[src/rtl/n_bit_pipelined_csa_adder.sv]
// Pipelined carry-select adder: fixed-width blocks chained in groups between
// pipeline registers, with operand skew and sum deskew so each result is aligned.
module n_bit_pipelined_csa_adder #(
    parameter int IN_DATAWIDTH     = 16,
    parameter int OUT_DATAWIDTH    = IN_DATAWIDTH + 1,
    parameter int BLOCK_WIDTH      = 2,
    parameter int BLOCKS_PER_STAGE = 2,
    parameter int SIGNED           = 0
) (
    input  logic                     clk,
    input  logic                     rst,
    input  logic                     ce,
    input  logic                     in_valid,
    input  logic [IN_DATAWIDTH-1:0]  in1,
    input  logic [IN_DATAWIDTH-1:0]  in2,
    input  logic                     cin,
    output logic                     out_valid,
    output logic [OUT_DATAWIDTH-1:0] sum
);

    localparam int W          = IN_DATAWIDTH;
    localparam int NUM_BLOCKS = (W + BLOCK_WIDTH - 1) / BLOCK_WIDTH;
    localparam int LATENCY    = (NUM_BLOCKS + BLOCKS_PER_STAGE - 1) / BLOCKS_PER_STAGE;
    localparam int STAGE_BITS = BLOCK_WIDTH * BLOCKS_PER_STAGE;

`ifndef SYNTHESIS
    initial begin
        if (BLOCK_WIDTH < 1 || BLOCK_WIDTH > IN_DATAWIDTH || BLOCKS_PER_STAGE < 1 ||
            OUT_DATAWIDTH != IN_DATAWIDTH + 1) begin
            $display("n_bit_pipelined_csa_adder: illegal parameters W=%0d BW=%0d BPS=%0d OW=%0d",
                     IN_DATAWIDTH, BLOCK_WIDTH, BLOCKS_PER_STAGE, OUT_DATAWIDTH);
            $finish;
        end
    end
`endif

    logic [LATENCY-1:0] valid_pipe;

    always_ff @(posedge clk) begin
        if (rst) begin
            valid_pipe <= '0;
        end else if (ce) begin
            valid_pipe[0] <= in_valid;
            for (int unsigned i = 1; i < LATENCY; i++) begin
                valid_pipe[i] <= valid_pipe[i-1];
            end
        end
    end

    assign out_valid = valid_pipe[LATENCY-1];

    for (genvar s = 0; s < LATENCY; s++) begin : g_stage
        localparam int LO   = s * STAGE_BITS;
        localparam int HI   = (LO + STAGE_BITS < W) ? LO + STAGE_BITS : W;
        localparam int SW   = HI - LO;
        localparam int NBLK = (SW + BLOCK_WIDTH - 1) / BLOCK_WIDTH;
        localparam bit LAST = (s == LATENCY - 1);

        // a/b hold operand bits from LO upward; low_sum holds result bits [HI-1:0]
        logic [W-LO-1:0] a;
        logic [W-LO-1:0] b;
        logic            carry_in;
        logic [SW-1:0]   blk_sum;
        logic [HI-1:0]   low_sum;
        logic            stage_cout;

        if (s == 0) begin : g_src
            assign a        = in1;
            assign b        = in2;
            assign carry_in = cin;
            assign low_sum  = blk_sum;
        end else begin : g_src
            assign a        = g_stage[s-1].g_reg.a_q;
            assign b        = g_stage[s-1].g_reg.b_q;
            assign carry_in = g_stage[s-1].g_reg.carry_q;
            assign low_sum  = {blk_sum, g_stage[s-1].g_reg.sum_q};
        end

        for (genvar k = 0; k < NBLK; k++) begin : g_blk
            localparam int BLO = k * BLOCK_WIDTH;
            localparam int BHI = (BLO + BLOCK_WIDTH < SW) ? BLO + BLOCK_WIDTH : SW;
            localparam int BW  = BHI - BLO;

            logic [BW:0] r0;
            logic [BW:0] r1;
            logic        sel;
            logic        cout;

            if (k == 0) begin : g_cin
                assign sel = carry_in;
            end else begin : g_cin
                assign sel = g_blk[k-1].cout;
            end

            assign r0 = {1'b0, a[BHI-1:BLO]} + {1'b0, b[BHI-1:BLO]};
            assign r1 = {1'b0, a[BHI-1:BLO]} + {1'b0, b[BHI-1:BLO]} + {{BW{1'b0}}, 1'b1};
            assign blk_sum[BHI-1:BLO] = sel ? r1[BW-1:0] : r0[BW-1:0];
            assign cout               = sel ? r1[BW]     : r0[BW];
        end

        assign stage_cout = g_blk[NBLK-1].cout;

        if (!LAST) begin : g_reg
            logic [W-HI-1:0] a_q;
            logic [W-HI-1:0] b_q;
            logic [HI-1:0]   sum_q;
            logic            carry_q;

            always_ff @(posedge clk) begin
                if (rst) begin
                    a_q     <= '0;
                    b_q     <= '0;
                    sum_q   <= '0;
                    carry_q <= 1'b0;
                end else if (ce) begin
                    a_q     <= a[W-LO-1:SW];
                    b_q     <= b[W-LO-1:SW];
                    sum_q   <= low_sum;
                    carry_q <= stage_cout;
                end
            end
        end else begin : g_out
            // Signed MSB equals the sign-extended sum bit, so no overflow case exists.
            logic msb;
            assign msb = (SIGNED != 0) ? (a[SW-1] ^ b[SW-1] ^ stage_cout) : stage_cout;

            always_ff @(posedge clk) begin
                if (rst) begin
                    sum <= '0;
                end else if (ce) begin
                    sum <= {msb, low_sum};
                end
            end
        end
    end

endmodule
[config.mk]
export PLATFORM = ihp-sg13g2
export DESIGN_NAME = n_bit_pipelined_csa_adder
export DESIGN_NICKNAME = d
export VERILOG_FILES = /design/src/rtl/n_bit_pipelined_csa_adder.sv
export SDC_FILE = /design/constraint.sdc
export NUM_CORES = 1
export LEC_CHECK = 0
export ABC_AREA = 1
export ABC_CLOCK_PERIOD_IN_PS = 1210
export BUFFER_PORTS_ARGS = -buffer_cell sg13g2_buf_2
export CAP_MARGIN = 10
export CORE_AREA = 25 25 178 181
export CTS_BUF_LIST = sg13g2_buf_2
export DETAILED_ROUTE_END_ITERATION = 8
export DIE_AREA = 0 0 203 206
export SETUP_SLACK_MARGIN = 0.15
export SLEW_MARGIN = 20
export SYNTH_ARGS = -nofsm -noshare
export SYNTH_HDL_FRONTEND = slang
export SYNTH_SLANG_ARGS = --single-unit
[constraint.sdc]
create_clock -name clk -period 1.21 [get_ports clk]
set_clock_uncertainty 0.1 [all_clocks]
set_input_delay 0.1815 -clock clk [delete_from_list [all_inputs] [get_ports clk]]
set_output_delay 0.1815 -clock clk [all_outputs]
set_load 0.005 [all_outputs]
==> results.cfg, run 1 <==
[worst_setup_path]
critPathKind = flip-flop to flip-flop
cp.arrival_ns = 1.17
crit_buf_inv = 1
critical-path-slowest-cell = dfrbpq_2
cp_max_fo = 4
critPathMaxStageDelay_ns = 0.22
path_cells = inv_2, nand2_2, a21oi_2, nand2_2, nand3_1, nand3_1, nand2_1, a21oi_2
crit_start = g_stage[1].g_reg.b_q[0]$_SDFFE_PP0P_
critPathRequiredTime_ns = 1.33
critPathLaunchType = flip-flop
worst_setup_path_end_kind = flip-flop
worstReg2RegStart = g_stage[1].g_reg.b_q[0]$_SDFFE_PP0P_
r2r_slack_ns = 0.16
path_delay_family = simple AND/OR/NAND/NOR gates

[synth]
synth_area_mm2 = 0.00800
ys_ff_latch = 96
synth.area.mux_share = 0
yosysUniqueCellTypes = 20
synth_warnings = 1
seq_area_frac_synth = 0.588
synthXorXnorAreaFrac = 0.0399
avgSynthCellArea_um2 = 16.7
synth_comb_area_leader = compound AO/OA/AOI/OAI gates
synth-compound-area-share = 0.222
yosys.area_share.simple = 0.0755
synth_cells = 480

[die]
initial_utilization = 0.348
design.die.area_mm2 = 0.0418
fp-row-count = 40
core-area_mm2 = 0.0230
io_pins = 55
nWellTaps = 0
chipWidth_um = 203
fp.dieH_um = 206

[routing]
drtIter0Drc = 109
ant_nets = 0
avgViaCountPerCell = 5.04
wire_per_inst_um = 20.0
drt_first_pass_iters = 4
vias = 3592
routed_wl_mm = 14.2
drc = 0

[final_layout]
final_nets = 751
syn2layout_area_growth_pct = 28.4
num_antenna_cells = 0
drive_above_1_share = 0.170

[sta]
max_slew_margin = 0.920
fin_crit_sh = 0.869
setup_viol = 0
drv_slew = 0
period_needed_ns = 1.05
rsz0062_at_grt = yes
drv_fanout = 1
max_slew.worst_pin.slew_ns = 0.202
finalHoldViolCount = 0
fmax_ghz = 0.951
tns_ns = 0
finalWorstSetupSlack_ns = 0.158

[placed_design]
place_ws_ns = 0.126
io_buffers = 54
hpwlAfterDp_mm = 11.1
gp_congestion = 0.482

[grt]
grt_pass1_vias = 3830
grtUsageTotal = 0.0475
grt_overflow = 0
grt_max_degree = 17
antenna_found_initial = 0
grt_pass1_wl_mm = 23.1

[power_and_ir_drop]
power.leakage_uw = 0.845
max-vdd-ir-drop_mv = 6.65
powerDensity_mw_per_mm2 = 594

[min_path]
holdCritPathClass = input pin to flip-flop
min_from = ce

[clocking]
clockRootBuffer = buf_2
insertion_delay_ns = 0.36
numCtsBuffers = 17
cts_max_level = 4
clk_pin_slew_ns = 0.08
clock_sinks = 96
cts_tree = built
clockBufferDepth = 2

[status]
violations = fanout limit
status = finished with violations

[flow_run]
maxCapViolCount = 0
-- metrics by stage --
| stage | util | power (µW) | hold WS, ns | area (µm²) | std cells |
|---|---|---|---|---|---|
| floorplan | - | 4970 | 0.134 | 8690 | 575 |
| global placement | 0.414 | 5170 | 0.177 | 9520 | 655 |
| detailed placement | 0.414 | 5190 | 0.183 | 9520 | 655 |
| CTS | 0.443 | 6140 | 0.0213 | 10200 | 704 |
| global route | 0.447 | 6350 | 0.00819 | 10300 | 712 |
| finish | 0.447 | 6110 | 0.0379 | 10300 | 712 |
-- report_power, final --
part           internal, µW  total, µW  switching [µW]
clock network           275        924             649
registers              4490       4560            69.0
logic                   293        621             329
-- cell type report --
cell class | count | area [µm²]
inverter | 64 | 357
fill | 1404 | 12700
tie | 96 | 697
clock buffer | 17 | 154
sequential | 96 | 4720
multi-input combinational | 288 | 2710
timing repair buffer | 151 | 1640
-- tightest hold or removal path, stage by stage --
cell and delay, ns:
buf_2 0.08, buf_2 0.12, a21oi_1 0.07
-- metal layers --
metal,wire (µm),part of all wire,vias up,GRT usage
Metal2,7790,0.55,1534,0.118
Metal5,13,0.00091,-,0
Metal4,99,0.0070,4,0
Metal1,-,-,2027,-
Metal3,6310,0.44,27,0.0765
-- registers in the layout, indices dropped and copies added, names as in the netlist --
signal / flops
g_stage.g_reg.a_q: 24
g_stage.g_reg.b_q: 24
g_stage.g_reg.sum_q: 24
sum: 17
valid_pipe: 4
g_stage.g_reg.carry_q: 3
-- kinds of logic after synthesis --
family	Yosys count
other cells	1
flops	96
buf+inv	95
xor+xnor	22
simple gates	72
compound gates	194
-- what timing repair did --
| item | in CTS | in global routing |
|---|---|---|
| hold buffers | 30 | 0 |
| pin swaps | 0 | 6 |
| gates resized for setup | 1 | 15 |
| endpoints found under the hold margin | 28 | 0 |
| setup buffers | 2 | 8 |
| setup endpoints to repair | 2 | 19 |
-- cell usage after synthesis, drive strengths merged --
cell type | count | area (µm²)
nand2 | 36 | 287
nor2 | 11 | 87.1
o21ai | 94 | 853
xnor2 | 12 | 174
buf | 31 | 241
nor2b | 9 | 85.3
inv | 64 | 350
dfrbpq | 96 | 4700
nor3 | 2 | 18.1
nand2b | 6 | 54.4
tiehi | 1 | 7.26
a21oi | 100 | 924
nand3 | 8 | 72.6
xor2 | 10 | 145
-- placed cells by master, fill, tap and decap left out, drive strengths merged --
cell and count:
buf 138, a21oi 100, tiehi 96, dfrbpq 96, o21ai 94, inv 64, nand2 36, dlygate4sd3 30
xnor2 12, nor2 11, xor2 10, nor2b 9, nand3 8, nand2b 6, nor3 2
-- path summary, 6_finish.rpt --
kind,to,depth (start not counted)
worst max register to register,g_stage[2].g_reg.carry_q$_SDFFE_PP0P_,8
worst max-delay path,g_stage[2].g_reg.carry_q$_SDFFE_PP0P_,8
worst min register to register,sum[1]$_SDFFE_PP0P_,2
worst min-delay path,sum[10]$_SDFFE_PP0P_,3
Note: power is estimated with default switching activity, not from simulation.
==> run 2, diff against run 1 <==
--- a/config.mk
+++ b/config.mk
@@ -10,7 +10,7 @@
 export BUFFER_PORTS_ARGS = -buffer_cell sg13g2_buf_2
 export CAP_MARGIN = 10
 export CORE_AREA = 25 25 178 181
-export CTS_BUF_LIST = sg13g2_buf_2
+export CTS_BUF_LIST = sg13g2_buf_16
 export DETAILED_ROUTE_END_ITERATION = 8
 export DIE_AREA = 0 0 203 206
 export SETUP_SLACK_MARGIN = 0.15
==> run 2 against run 1 <==
  * The flow still finishes with violations (fanout limit)
  * First-iteration DRC count fell by 3.7%
  * Count of clock-buffer cells in the layout did not move
  * Critical path depth rose by 1
  * Sequential power rose by 1%
  * Final cell count fell by 4.1%
  * Cell area rose by 1.3%
  * Via count fell by 3.0%
  * Critical path type unchanged
  * Largest cell class unchanged
  * Highest routed layer unchanged
==> results.cfg, run 2 (synthesized netlist as in run 1, its figures left out) <==
[clocking]
cts_max_level = 4
numCtsBuffers = 17
clockBufferDepth = 2
insertion_delay_ns = 0.22
clockRootBuffer = buf_16
cts_hold_buf = 0
clk_pin_slew_ns = 0.02
cts_tree = built
clock_sinks = 96

[worst_setup_path]
critPathLaunchType = flip-flop
cp_max_fo = 4
path_delay_family = simple AND/OR/NAND/NOR gates
path_cells = inv_2, nand2_2, a21oi_2, nand2_2, nand3_1, nand2_1, nand2b_1, nor2b_2, nor2b_1
critPathRequiredTime_ns = 1.20
worst_setup_path_end_kind = flip-flop
critPathMaxStageDelay_ns = 0.20
critical-path-slowest-cell = dfrbpq_2
cp_common_cell = nand2_2
crit_buf_inv = 1
cp.arrival_ns = 1.00
critPathKind = flip-flop to flip-flop

[die]
fp.dieH_um = 206
fp-row-count = 40
io_pins = 55
core-area_mm2 = 0.0230
nWellTaps = 0
initial_utilization = 0.348
chipWidth_um = 203
design.die.area_mm2 = 0.0418

[final_layout]
final_cell_mix = 96 x a21oi_1, 96 x tiehi, 94 x o21ai_1, 88 x dfrbpq_1, 64 x buf_2
top_regs = g_stage.g_reg.a_q x24, g_stage.g_reg.b_q x24, g_stage.g_reg.sum_q x24
fillCellCount = 1380
num_antenna_cells = 0
ff_latch_area_mm2 = 0.00472
multiInputGateArea_mm2 = 0.00272
syn2layout_area_growth_pct = 30.1
fin_area_mm2 = 0.0104
drive_above_1_share = 0.177
final_nets = 722
fin_cells = 683

[routing]
drc = 0
vias = 3486
routed_wl_mm = 14.1
avgViaCountPerCell = 5.10
drtIter0Drc = 105
ant_nets = 0
drt_first_pass_iters = 4
wire_per_inst_um = 20.6

[sta]
finalWorstSetupSlack_ns = 0.196
setup_viol = 0
fmax_ghz = 0.986
finalHoldViolCount = 0
rsz0062_at_grt = yes
tns_ns = 0
max_slew.worst_pin.slew_ns = 0.204
period_needed_ns = 1.01
drv_fanout = 1
whs_ns = 0.0408
max_slew_margin = 0.919
drv_slew = 0
fin_crit_sh = 0.838

[power_and_ir_drop]
max-vdd-ir-drop_mv = 28.3
powerDensity_mw_per_mm2 = 780
power.leakage_uw = 0.846

[placed_design]
gp_congestion = 0.482
hpwlAfterDp_mm = 11.1
placedCellCount = 655
place_ws_ns = 0.126
dpl_cell_area_mm2 = 0.00952
io_buffers = 54

[grt]
grt_pass1_wl_mm = 22.7
grtUsageTotal = 0.0468
antenna_found_initial = 0
grt_pass1_vias = 3715
grt_overflow = 0
grt_max_degree = 17

[flow_run]
maxCapViolCount = 0

[status]
violations = fanout limit
status = finished with violations

[min_path]
holdCritPathClass = input pin to flip-flop
[run 2: path summary, 6_finish.rpt]
path                                               start                                      end  slack, ns  depth (start not counted)
setup / recovery    g_stage[1].g_reg.a_q[0]$_SDFFE_PP0P_  g_stage[2].g_reg.sum_q[11]$_SDFFE_PP0P_       0.20                          9
hold / removal                                    in1[5]     g_stage[0].g_reg.a_q[1]$_SDFFE_PP0P_       0.04                          3
setup reg to reg    g_stage[1].g_reg.a_q[0]$_SDFFE_PP0P_  g_stage[2].g_reg.sum_q[11]$_SDFFE_PP0P_       0.20                          9
hold reg to reg   g_stage[0].g_reg.sum_q[0]$_SDFFE_PP0P_   g_stage[1].g_reg.sum_q[0]$_SDFFE_PP0P_       0.19                          2
[run 2: per-layer routing]
layer / global-route usage / part of all wire / wire length [µm]
Metal2: 0.115 / 0.55 / 7720
Metal3: 0.0763 / 0.44 / 6240
Metal4: 0 / 0.0082 / 115
Metal5: 0 / 0.00057 / 8
[run 2: timing repair]
action	CTS	global route
gates resized for setup	0	15
setup buffers	0	11
setup endpoints to repair	0	6
[run 2: cell type report]
class | count | area share
sequential | 96 | 0.453
multi-input combinational | 288 | 0.261
timing repair buffer | 122 | 0.111
clock buffer | 17 | 0.0741
tie | 96 | 0.0669
inverter | 64 | 0.0342
[run 2: report_power, final]
part           internal [µW]  switching, µW  total, µW
clock network           2020            916       2940
registers               4550           69.1       4620
logic                    242            325        567
[run 2: worst register-to-register path, delay by kind of cell (launching register included)]
family                 cells  stage delay (ns)
AOI/OAI and AO/OA          1             0.07
buffers and inverters      1             0.03
DFF                        1             0.20
and+or+nand+nor            7             0.50
[run 2: per-stage QoR]
| step | total power (µW) | util |
|---|---|---|
| 6_report | 8120 | 0.453 |
| 5_1_grt | 8390 | 0.453 |
| 4_1_cts | 8160 | 0.447 |
| 3_5_place_dp | 5190 | 0.414 |
| 3_3_place_gp | 5170 | 0.414 |
| 2_1_floorplan | 4970 | - |
